[config.mk]
export PLATFORM = asap7
export DESIGN_NAME = vx_gpr_read_arbiter
export DESIGN_NICKNAME = d
export VERILOG_FILES = /design/src/rtl/vx_gpr_read_arbiter.sv
export SDC_FILE = /design/constraint.sdc
export NUM_CORES = 1
export LEC_CHECK = 0
export ABC_AREA = 1
export BUFFER_PORTS_ARGS = -buffer_cell BUFx4_ASAP7_75t_R
export CORE_ASPECT_RATIO = 1.75
export CORE_UTILIZATION = 45
export CORNER = WC
export CTS_CLUSTER_DIAMETER = 40
export DETAILED_ROUTE_END_ITERATION = 8
export PLACE_DENSITY_LB_ADDON = 0.1
export SETUP_SLACK_MARGIN = 20.0
export SYNTH_ARGS = -nofsm -noshare
export SYNTH_HDL_FRONTEND = slang
export SYNTH_SLANG_ARGS = --single-unit
export TNS_END_PERCENT = 30
[constraint.sdc]
# times in ps, capacitances in fF
create_clock -name clk -period 712 [get_ports clk]
set_input_delay 71.2 -clock clk [delete_from_list [all_inputs] [get_ports clk]]
set_output_delay 71.2 -clock clk [all_outputs]
set_load 5 [all_outputs]
[src/rtl/vx_gpr_read_arbiter.sv]
// Round-robin arbiter sharing one GPR bank read port between NUM_REQS requesters.
// Each read has one-cycle RAM latency, merges a same-cycle writeback, and lands in a 2-deep response queue.
module vx_gpr_read_arbiter #(
  parameter int NUM_REQS    = 4,
  parameter int ADDRW       = 8,
  parameter int NUM_THREADS = 4,
  parameter int XLEN        = 32,
  parameter int TAGW        = 4,
  localparam int IDXW       = (NUM_REQS > 1) ? $clog2(NUM_REQS) : 1,
  localparam int DATAW      = NUM_THREADS * XLEN
) (
  input  logic                      clk,
  input  logic                      reset_n,
  input  logic [NUM_REQS-1:0]       req_valid,
  input  logic [NUM_REQS*ADDRW-1:0] req_addr,
  input  logic [NUM_REQS*TAGW-1:0]  req_tag,
  output logic [NUM_REQS-1:0]       req_ready,
  output logic                      ram_read,
  output logic [ADDRW-1:0]          ram_raddr,
  input  logic [DATAW-1:0]          ram_rdata,
  input  logic                      wb_valid,
  input  logic [ADDRW-1:0]          wb_addr,
  input  logic [NUM_THREADS-1:0]    wb_tmask,
  input  logic [DATAW-1:0]          wb_data,
  output logic                      rsp_valid,
  output logic [IDXW-1:0]           rsp_idx,
  output logic [TAGW-1:0]           rsp_tag,
  output logic [DATAW-1:0]          rsp_data,
  input  logic                      rsp_ready
);

  logic [IDXW-1:0]        rr_ptr_q, rr_ptr_d;
  logic                   inflight_q;
  logic [IDXW-1:0]        inf_idx_q;
  logic [TAGW-1:0]        inf_tag_q;
  logic                   hit_q;
  logic [NUM_THREADS-1:0] hit_mask_q;
  logic [DATAW-1:0]       hit_data_q;

  logic [IDXW-1:0]        q_idx_q  [2];
  logic [TAGW-1:0]        q_tag_q  [2];
  logic [DATAW-1:0]       q_data_q [2];
  logic                   wr_ptr_q, rd_ptr_q;
  logic [1:0]             q_count_q, q_count_d;

  logic                   grant_valid;
  logic [IDXW-1:0]        grant_idx;
  logic [ADDRW-1:0]       grant_addr;
  logic [TAGW-1:0]        grant_tag;
  logic                   wb_hit;
  logic                   rsp_fire;
  logic [2:0]             occ_net;
  logic [DATAW-1:0]       merged_data;

  function automatic logic [IDXW-1:0] wrapIdx(input int v);
    return IDXW'(v % NUM_REQS);
  endfunction

  assign rsp_valid = reset_n & (q_count_q != 2'd0);
  assign rsp_fire  = rsp_valid & rsp_ready;
  assign rsp_idx   = q_idx_q[rd_ptr_q];
  assign rsp_tag   = q_tag_q[rd_ptr_q];
  assign rsp_data  = q_data_q[rd_ptr_q];

  // Outstanding work (in flight plus queued) minus this cycle's pop must leave room for one more.
  assign occ_net = 3'(inflight_q) + 3'(q_count_q) - 3'(rsp_fire);

  always_comb begin
    grant_valid = 1'b0;
    grant_idx   = rr_ptr_q;
    for (int k = 0; k < NUM_REQS; k++) begin
      if (!grant_valid && req_valid[wrapIdx(int'(rr_ptr_q) + k)]) begin
        grant_valid = 1'b1;
        grant_idx   = wrapIdx(int'(rr_ptr_q) + k);
      end
    end
    if (!reset_n || occ_net >= 3'd2) begin
      grant_valid = 1'b0;
    end
  end

  assign grant_addr = req_addr[grant_idx*ADDRW +: ADDRW];
  assign grant_tag  = req_tag[grant_idx*TAGW +: TAGW];
  assign wb_hit     = wb_valid && (wb_addr == grant_addr);

  always_comb begin
    req_ready = '0;
    if (grant_valid) begin
      req_ready[grant_idx] = 1'b1;
    end
  end

  assign ram_read  = grant_valid;
  assign ram_raddr = grant_valid ? grant_addr : '0;

  always_comb begin
    rr_ptr_d = rr_ptr_q;
    if (grant_valid) begin
      rr_ptr_d = (grant_idx == IDXW'(NUM_REQS - 1)) ? '0 : grant_idx + IDXW'(1);
    end
  end

  // The RAM returns stale lanes for a write landing on the read edge; patch them from the captured writeback.
  always_comb begin
    merged_data = ram_rdata;
    if (hit_q) begin
      for (int j = 0; j < NUM_THREADS; j++) begin
        if (hit_mask_q[j]) begin
          merged_data[j*XLEN +: XLEN] = hit_data_q[j*XLEN +: XLEN];
        end
      end
    end
  end

  always_comb begin
    case ({inflight_q, rsp_fire})
      2'b10:   q_count_d = q_count_q + 2'd1;
      2'b01:   q_count_d = q_count_q - 2'd1;
      default: q_count_d = q_count_q;
    endcase
  end

  always_ff @(posedge clk) begin
    if (!reset_n) begin
      rr_ptr_q   <= '0;
      inflight_q <= 1'b0;
      hit_q      <= 1'b0;
      q_count_q  <= 2'd0;
      wr_ptr_q   <= 1'b0;
      rd_ptr_q   <= 1'b0;
    end else begin
      rr_ptr_q   <= rr_ptr_d;
      inflight_q <= grant_valid;
      q_count_q  <= q_count_d;
      if (grant_valid) begin
        inf_idx_q  <= grant_idx;
        inf_tag_q  <= grant_tag;
        hit_q      <= wb_hit;
        hit_mask_q <= wb_tmask;
        hit_data_q <= wb_data;
      end
      if (inflight_q) begin
        q_idx_q[wr_ptr_q]  <= inf_idx_q;
        q_tag_q[wr_ptr_q]  <= inf_tag_q;
        q_data_q[wr_ptr_q] <= merged_data;
        wr_ptr_q           <= ~wr_ptr_q;
      end
      if (rsp_fire) begin
        rd_ptr_q <= ~rd_ptr_q;
      end
    end
  end

endmodule

Word-level counts from Yosys, hierarchy flattened
Memories as Yosys holds them, arrays and structs flattened. A register that Yosys moved wholly into a read port is not among the register bits.
Cells that the tools add are included.
{"block": "totals", "n_memories": 3, "ff_bits": 146, "mem_bits_rw": 268}
{"name": "q_data_q", "words": 2, "word_bits": 128, "read_ports": 1, "rd_clocked_by_memory_dff": 1, "wr": 1, "line_no": "42", "source": "logic [DATAW-1:0] q_data_q [2];"}
{"name": "q_tag_q", "words": 2, "word_bits": 4, "read_ports": 1, "rd_clocked_by_memory_dff": 1, "wr": 1, "line_no": "41", "source": "logic [TAGW-1:0] q_tag_q [2];"}
{"name": "q_idx_q", "words": 2, "word_bits": 2, "read_ports": 1, "rd_clocked_by_memory_dff": 1, "wr": 1, "line_no": "40", "source": "logic [IDXW-1:0] q_idx_q [2];"}
{"block": "op_classes", "magnitude_cmp": 7, "eq_ne": 4, "bitwise": 4, "n_addsub": 8, "n_mux": 36, "shift": 2, "n_reduce_logical": 13}
{"op": "128-bit two-way mux", "n": 1}
{"op": "32-bit two-way mux", "n": 4}
{"op": "32-bit by 6-bit indexed part select with 8-bit output", "n": 1}
{"op": "1-bit two-way mux", "n": 19}
{"op": "16-bit by 5-bit indexed part select with 4-bit output", "n": 1}
{"op": "2-bit by 3-bit less-than comparator with 1-bit output (second input constant)", "n": 5}
{"op": "1-bit binary-select mux with 2-bit select", "n": 4}
{"op": "8-bit equality test", "n": 1}
{"op": "2-bit two-way mux", "n": 4}
{"op": "8-bit two-way mux", "n": 1}
{"op": "2-bit by 1-bit adder with 2-bit output (second input constant)", "n": 3}
{"op": "1-bit logical AND", "n": 5}
{"op": "2-bit adder (second input constant)", "n": 2}
{"op": "2-bit equality test (second input constant)", "n": 2}
{"op": "1-bit zero test", "n": 4}
{"op": "4-bit two-way mux", "n": 1}
{"op": "2-bit case mux with 2 select lines", "n": 1}
{"op": "2-bit nonzero test", "n": 2}
{"op": "1-bit by 2-bit adder with 3-bit output", "n": 1}
{"op": "3-bit by 2-bit >= comparator with 1-bit output (second input constant)", "n": 1}
{"op": "3-bit by 1-bit subtractor with 3-bit output", "n": 1}
{"op": "1-bit bitwise AND", "n": 2}
{"op": "1-bit demux with 2-bit select", "n": 1}
{"op": "2-bit by 1-bit equality test with 1-bit output (second input constant)", "n": 1}
{"op": "other kinds (5)", "n": 6}

Logic depth before layout (Yosys ltp)
Gate-level depths: netlist of the first run.
{"block": "logic_depth", "depth_word": 17, "ltp_mapped": 19, "mapped_depth_nobuf": 17}

Worst setup path before layout of the first run
OpenSTA, ideal clock, no wires.
{"block": "synth_path", "kind": "register to output", "from": "reg rr_ptr_q[1]", "to": "out ram_raddr[5]", "required_time_ps": 640.8, "setup_slack_ps": 58.5, "path_buffers": 4, "stages_incl_launch_ff": 13, "arrival_ps": 582.3, "cell_sequence": "DFFHQNx1 BUFx6f XOR2x2 NOR2x1 OAI21x1 NOR2x1 NAND2x1 NAND2x1 INVx1 BUFx3 BUFx2 BUFx3 OA21x2"}
{"block": "synth_via", "elab_chain_len": 14, "word_cells_on_any_way": 27}
{"element": "start: declaration", "line_no": "32", "source": "logic [IDXW-1:0] rr_ptr_q, rr_ptr_d;"}
{"element": "start signal: assignment", "line_no": "132", "source": "rr_ptr_q <= rr_ptr_d;"}
{"element": "branches (longest 11 deep; another with 2-bit by 1-bit adder with 2-bit output)"}
{"element": "1-bit two-way mux *", "line_no": "72", "source": "if (!grant_valid && req_valid[wrapIdx(int'(rr_ptr_q) + k)]) begin"}
{"element": "1-bit two-way mux *", "line_no": "77", "source": "if (!reset_n || occ_net >= 3'd2) begin"}
{"element": "net ram_read", "line_no": "18", "source": "output logic ram_read,"}
{"element": "8-bit two-way mux *", "line_no": "94", "source": "assign ram_raddr = grant_valid ? grant_addr : '0;"}
{"element": "end: declaration", "line_no": "19", "source": "output logic [ADDRW-1:0] ram_raddr,"}
Mark *: on every way through the listed nets, which the timed path passes. The select of a mux whose other input is x is not followed.

Worst setup path in the final report of the first run
{"block": "layout_path", "from": "reg rr_ptr_q[0]", "to": "out ram_raddr[0]"}
{"block": "layout_via", "elab_chain_len": 14, "word_cells_on_any_way": 27}
{"element": "branches (longest 13 deep; another with 2-bit by 1-bit adder with 2-bit output)"}
{"element": "8-bit two-way mux *", "line_no": "94"}
Mark *: on every way between the ends. The select of a mux whose other input is x is not followed.

==> results.md, run 1 <==
- R2R Path Start: rr_ptr_q[0]$_SDFFE_PN0P_
- Post-synth net total: 2,810
- Wire length of the first global-routing pass: approximately 10,000 µm
- Distinct cell type count of the synthesized netlist: 25
- Layout overhead on the synthesized area: 27.9%
- Slew at the pin with the worst max-slew slack: ~280 ps
- Worst stage delay on the critical path: approximately 83 ps
- Max-cap violation count: 0
- Post-synthesis instance area: 296 µm²
- CTS sink cnt: roughly 420
- Global Route Usage Sum: 0.102
- CP max stage cell: DFFHQNx1
- Top cell type by total area after synthesis: DFFHQNx1
- Cell with the most instances after synthesis: NOR2x1
- CTS tree: done
- Setup slack of the most critical reg-to-reg path: around 33 ps
- Total power per unit cell area: ~8800 nW/µm²
- Detailed-routed wire length on M4: 794 µm
- Cell area reported after detailed placement: 346 µm²
- RSZ-0062 raised after global routing: true
- Detailed Place HPWL: slightly below 5000 µm
- Count of H-tree levels built during CTS: 1
- Cell-by-cell listing of the critical path: BUFx6f, BUFx3, NAND2x1, AOI21x1, NOR2x2, OAI21x1, BUFx3, NOR3x2, NAND2x2, NAND2x2, BUFx6f, NOR2x1, OAI21x1, AND3x1, BUFx6f
- Final period demand of the worst path: 785 ps
- Hold Fails Final Rpt: 0
- Standby leakage power: roughly 4.5 µW
- Fmax achieved: roughly 1300 MHz
- Area share of the largest cell type after synthesis: 0.409
- Standard cell core area: approximately 650 µm²
- Average vias per placed instance: 6.40
- Number of setup violations in the final report: 13
- Violation count after the first detailed-route iteration: roughly 280
- Startpoint of the most critical setup path: rr_ptr_q[0]$_SDFFE_PN0P_
- Remaining global-route overflow: 0
- Remaining number of nets flagged by the antenna check after routing: 0
- Cell type with the highest occurrence count on the critical path: BUFx6f
- Die area: about 770 µm²
- Max-Slew Margin vs Limit: 0.120
- Hold path start: req_tag[10]
- Highest ir drop seen on vdd: approximately 0.0028 V
- Largest cells by area after synthesis: DFFHQNx1 (41%), NOR2x1 (13%), AO21x1 (12%), OA21x2 (9.1%), NAND2x1 (8.3%)
- Global placer's final weighted congestion: 0.558
- M3 wire length: about 2900 µm
- Prevailing post-synth register cell: DFFHQNx1
- Element type at the critical path end: output port
- Final wirelength: ~6700 µm
- Total of buffers placed on input and output ports: between 400 and 500
- Sequential area share after synthesis: 0.409
- Maximum fanout encountered on the critical timing path: 8
- Summed area of non-filler cells in the final layout: around 380 µm²
- Final worst-path cycle share: 1.10
- Class of the worst hold path: input port to flop
- Warnings, synthesis: 1
- Number of pins exceeding their max-slew limit in the final report: 0
- Chip Width: 21.4 µm
- Cells after synthesis: around 2,500
- Critical path launch point type: flop
- Diode insertion count for antenna repair: 0
- Setup slack after layout: -72.6 ps
- Outcome: finished with violations
- Number of nets in the final layout: 3,496
- Detail-routed net length per standard cell: 1.94 µm
- Clock buffers created by TritonCTS: 23
- Most common library cells after synthesis: NOR2x1 (448), AO21x1 (417), DFFHQNx1 (415)
- Critical Path RT: 641 ps
- Num ports: about 470
- Data arrival time of the critical path: between 700 and 800 ps
- Initial core utilization: 0.454
- Via Count: between 20,000 and 25,000
- Share of final-layout standard cells stronger than drive strength 1: 0.369
- Violated checks: negative setup slack
- Worst skew pair latency: approximately 140 ps
- Start-to-end type of the worst setup path: flop to output port
- Synth Area per Inst: about 0.12 µm²
- M2 Wirelength: 2760 µm
- First-pass detailed-route iteration total: 4
- Clock transition time at the flip-flop clock pins of the worst setup and hold paths: ~27 ps
- Maximum buffer depth of the clock tree: 3
- Hold slack final: 7.90 ps
- Final clock skew: about 16 ps
- Flip-flop and latch count after synthesis: between 400 and 500
- FP Rows: between 100 and 150
- Maximum number of pins on one net before global-route repair: 91
- DR DRC count: 0
- CTS root buffer: BUFx8
- Floorplan die height: ~36 µm
- Via count of the first global-routing pass: between 20,000 and 25,000
- Share of flip-flops with an asynchronous set or reset after synthesis: 0
==> cell families (layout without fill, tap and decap cells) <==
| family | after synthesis | in the layout | share of synthesized area |
|---|---|---|---|
| buf+inv | 488 | 1191 | 0.0912 |
| flops | 415 | 415 | 0.409 |
| simple gates | 796 | 796 | 0.243 |
| xor+xnor | 3 | 3 | 0.00163 |
| compound gates | 784 | 784 | 0.255 |
==> stage by stage <==
| step | worst slack [ps] | setup TNS (ps) | power (µW) | std cells | util |
|---|---|---|---|---|---|
| final | -72.6 | -740 | 3330 | 3439 | 0.580 |
| after global routing | -96.1 | -1051 | 3450 | 3439 | 0.580 |
| after CTS | -88.6 | -945 | 3320 | 3398 | 0.575 |
| after detailed placement | -9.84 | -28.2 | 2870 | 3107 | 0.530 |
| after global placement | -0.524 | -0.896 | 2850 | 3107 | 0.530 |
| after floorplan | 58.5 | 0 | 2520 | 2486 | - |
==> layout make-up <==
cell class,count,area [µm²]
fill,3405,274
timing repair buffer,828,77.7
multi-input combinational,1583,149
clock buffer,40,9.16
inverter,321,14.3
sequential,415,121
clock inverter,2,0.219
tap,250,7.29
==> path summary, 6_finish.rpt <==
check	endpoint	cells after the start
max	ram_raddr[0]	15
min	inf_tag_q[2]$_DFFE_PP_	4
max reg2reg	hit_q$_SDFFE_PN0P_	20
min reg2reg	inf_tag_q[2]$_DFFE_PP_	1
==> critical path: cells and delay by family, from the launching register on <==
kind / cells / cell delay, ps
DFF: 1 / 83
buffers and inverters: 5 / 186
and+or+nand+nor: 7 / 218
AOI/OAI and AO/OA: 3 / 83
==> where the power goes <==
group / internal, µW / leakage, µW / total, µW / switching [µW]
logic: 825 / 3.04 / 1720 / 888
clock network: 207 / 0.195 / 390 / 183
registers: 1070 / 1.30 / 1220 / 154
total: 2100 / 4.54 / 3330 / 1230
==> cell usage in the layout, fill, tap and decap left out, types with 10 or more instances in the layout <==
master / synthesis / routed
BUFx4: 0 / 462
OAI21x1: 47 / 47
DFFHQNx1: 415 / 414
INVx1: 317 / 316
AND2x2: 11 / 11
AO21x1: 417 / 417
AND3x1: 24 / 23
NAND2x2: 2 / 10
BUFx16f: 0 / 20
BUFx6f: 4 / 37
NOR2x1: 448 / 443
NAND2x1: 280 / 272
NOR3x1: 20 / 19
BUFx2: 151 / 308
AOI21x1: 48 / 48
NAND3x1: 10 / 10
BUFx3: 10 / 19
OA21x2: 263 / 263
==> flip-flops by register name, summed over array words and instances, names as in the netlist, named ones only <==
signal,count
q_tag_q,8
inf_idx_q,2
inflight_q,1
q_idx_q,4
wr_ptr_q,1
inf_tag_q,4
hit_q,1
rr_ptr_q,2
rd_ptr_q,1
q_count_q,2
hit_data_q,128
q_data_q,256
hit_mask_q,4
==> layer usage <==
metal | up-vias | part of all wire | track usage
M4 | 193 | 0.12 | 0.0409
M1 | 9203 | - | -
M2 | 11500 | 0.41 | 0.248
M5 | 0 | 0.027 | 0.0213
M6 | 0 | 0 | 0
M7 | - | 0 | 0
M3 | 1140 | 0.44 | 0.189
==> what timing repair did <==
action / in CTS / in global routing
endpoints found under the hold margin: 137 / 31
pin swaps: 9 / 20
hold buffers: 227 / 31
cloned: 1 / 2
gates resized for setup: 51 / 18
setup buffers: 21 / 8
setup endpoints to repair: 14 / 15
(Power assumes the default switching activity.)
==> run 2: changes to the inputs <==
- MAX_ROUTING_LAYER: default -> M5
==> results.md, run 2 (synthesized netlist as in run 1, its figures left out) <==
- Outcome: finished with violations
- M2 Wirelength: 2830 µm (+2.8%)
- Remaining number of nets flagged by the antenna check after routing: 0 (unchanged)
- Element type at the critical path end: output port
- Maximum fanout encountered on the critical timing path: 7 (-1)
- Detailed Place HPWL: 4910 µm (+0.71%)
- Max-Slew Margin vs Limit: 0.0991 (-0.0205)
- Num ports: 472 (unchanged)
- Hold Fails Final Rpt: 0 (unchanged)
- Pre-CTS WS: -28.1 ps (-18.3 ps)
- Remaining global-route overflow: 0 (unchanged)
- Delay-heaviest family, CP: simple AND/OR/NAND/NOR gates
- Final wirelength: 6810 µm (+2.3%)
- Violated checks: negative setup slack
- Critical path launch point type: flop
- FP Rows: 125 (unchanged)
- Final clock skew: 14.3 ps (-1.60 ps)
- Data arrival time of the critical path: 726 ps (+13 ps)
- Chip Width: 21.4 µm (unchanged)
- Share of final-layout standard cells stronger than drive strength 1: 0.378 (+0.00894)
- Final worst-path cycle share: 1.12 (+0.0183)
- Worst skew pair latency: 138 ps (about the same)
- Flip-flop count of the largest register after layout: 256 (unchanged)
- Worst path bufs/invs: 4 (-1)
- Slew at the pin with the worst max-slew slack: 288 ps (+6.55 ps)
- Fmax achieved: 1250 MHz (-1.6%)
- Critical Path RT: 641 ps (about the same)
- Maximum buffer depth of the clock tree: 3 (unchanged)
- Layout overhead on the synthesized area: 29.6%
- Global placer's final weighted congestion: 0.604 (+8.3%)
- CTS root buffer: BUFx8
- Diode insertion count for antenna repair: 0 (unchanged)
- Standby leakage power: 4.62 µW (+1.8%)
- CTS sink cnt: 415 (unchanged)
- CTS tree: done
- Total power consumption of the routed design: 3410 µW (+2.3%)
- Floorplan die height: 35.9 µm (unchanged)
- Final period demand of the worst path: 798 ps (+13.0 ps)
- Maximum number of pins on one net before global-route repair: 82 (-9.9%)
- DR DRC count: 0 (unchanged)
- Number of setup violations in the final report: 13 (unchanged)
- Highest ir drop seen on vdd: 0.00309 V (+9.7%)
- Violation count after the first detailed-route iteration: 372 (+31%)
- Total power per unit cell area: 8890 nW/µm² (+1.0%)
- Detailed-routed wire length on M4: 755 µm (-4.9%)
- Cell type with the highest occurrence count on the critical path: OAI21x1
- Via Count: 22,100 (+0.59%)
- Cell-by-cell listing of the critical path: XOR2x2, OAI21x1, INVx1, OAI21x1, BUFx3, NOR3x2, NAND2x2, NAND2x2, BUFx6f, NOR2x2, OAI21x1, AND3x1, BUFx6f
- Initial core utilization: 0.454 (unchanged)
- Commonest cells after routing, fill and taps aside: BUFx4 (462), NOR2x1 (441), AO21x1 (417)
- Detail-routed net length per standard cell: 1.96 µm (+1.1%)
- Die area: 768 µm² (unchanged)
- Hold slack final: 8.38 ps (+0.478 ps)
- Clock buffers created by TritonCTS: 23 (unchanged)
- Worst stage delay on the critical path: 129 ps (+46 ps)
- Global Route Usage Sum: 0.135 (+0.0331)
- Average vias per placed instance: 6.36 (-0.59%)
- Class of the worst hold path: input port to flop
- Most common library cell in the layout ignoring fill and taps: BUFx4
- Setup tns final: -906 ps (-166 ps)
- Standard cell core area: 652 µm² (unchanged)
- Count of H-tree levels built during CTS: 1 (unchanged)
- M3 wire length: 3020 µm (+3.3%)
- First-pass detailed-route iteration total: 4 (unchanged)
- Largest register by flop count: q_data_q
- Total of buffers placed on input and output ports: 471 (unchanged)
- Max-cap violation count: 0 (unchanged)
- Clock transition time at the flip-flop clock pins of the worst setup and hold paths: 24 ps (-2 ps)
- Via count of the first global-routing pass: 20,900 (+0.067%)
- CP max stage cell: DFFHQNx2
- Start-to-end type of the worst setup path: flop to output port
- Leading registers by flop count: q_data_q (256), hit_data_q (128), q_tag_q (8)
- Number of nets in the final layout: 3,537 (+1.2%)
- Number of pins exceeding their max-slew limit in the final report: 0 (unchanged)
- Setup slack after layout: -85.6 ps (-13.0 ps)
- Wire length of the first global-routing pass: 10,600 µm (+1.5%)
- RSZ-0062 raised after global routing: true
[run 2: cell count changes in the layout (fill, tap and decap cells not counted), moves of 3 or more]
cell	previous run	this run
BUFx2	308	336
BUFx10	5	12
BUFx6f	37	30
BUFx4f	5	10
BUFx3	19	15
BUFx5	6	10
BUFx12f	2	5
[run 2: stage by stage]
step,instance area (µm²),std cells,util
4_1_cts,378,3424,0.579
6_report,384,3480,0.588
5_1_grt,384,3480,0.588
3_5_place_dp,345,3108,0.529
2_1_floorplan,296,2486,-
3_3_place_gp,345,3108,0.529
[run 2: final cells by class]
class / count / area [µm²]
Clock buffer: 36 / 9.26
Clock inverter: 6 / 0.816
Fill cell: 3508 / 269
Inverter: 321 / 14.2
Multi-Input combinational cell: 1583 / 149
Sequential cell: 415 / 121
Tap cell: 250 / 7.29
Timing Repair Buffer: 869 / 81.7
[run 2: power breakdown]
part	internal, µW	leakage (µW)	total, µW	switching [µW]
logic	867	3.11	1780	906
registers	1070	1.30	1230	155
clock network	217	0.208	407	190
[run 2: per-layer routing]
metal	vias up	share of wire	GRT usage
M6	0	0	-
M7	-	0	-
M3	1075	0.44	0.194
M2	11600	0.42	0.253
M4	183	0.11	0.0387
M1	9285	-	-
M5	0	0.029	0.0226
[run 2: worst register-to-register path, stage delays in order, from the launching register on]
cell      delay (ps)
DFFHQNx2         129
XOR2x2            82
OAI21x1           31
INVx1             21
OAI21x1           26
NOR2x1            36
NAND2x2           30
NAND2x2           35
BUFx2             38
BUFx4             60
AND3x1            55
OAI21x1           18
AOI21x1           22
OAI21x1           19
NOR2x1            24
NAND3x1           18
AOI21x1           19
[run 2: final timing paths]
path | from | to | slack (ps) | cells past startpoint
worst min register to register | inf_tag_q[3]$_DFFE_PP_ | inf_tag_q[3]$_DFFE_PP_ | 79 | 1
worst max register to register | rr_ptr_q[0]$_SDFFE_PN0P_ | hit_q$_SDFFE_PN0P_ | 20 | 16
worst min-delay path | req_tag[7] | inf_tag_q[3]$_DFFE_PP_ | 8 | 4
worst max-delay path | rr_ptr_q[0]$_SDFFE_PN0P_ | ram_raddr[0] | -86 | 13
[run 2: timing repair]
item | CTS | global route
endpoints found under the setup margin | 15 | 47
resized for setup | 54 | 43
pin swaps | 22 | 17
hold buffers | 238 | 33
setup buffers | 31 | 21
hold endpoints to repair | 137 | 33
cloned | 5 | 2
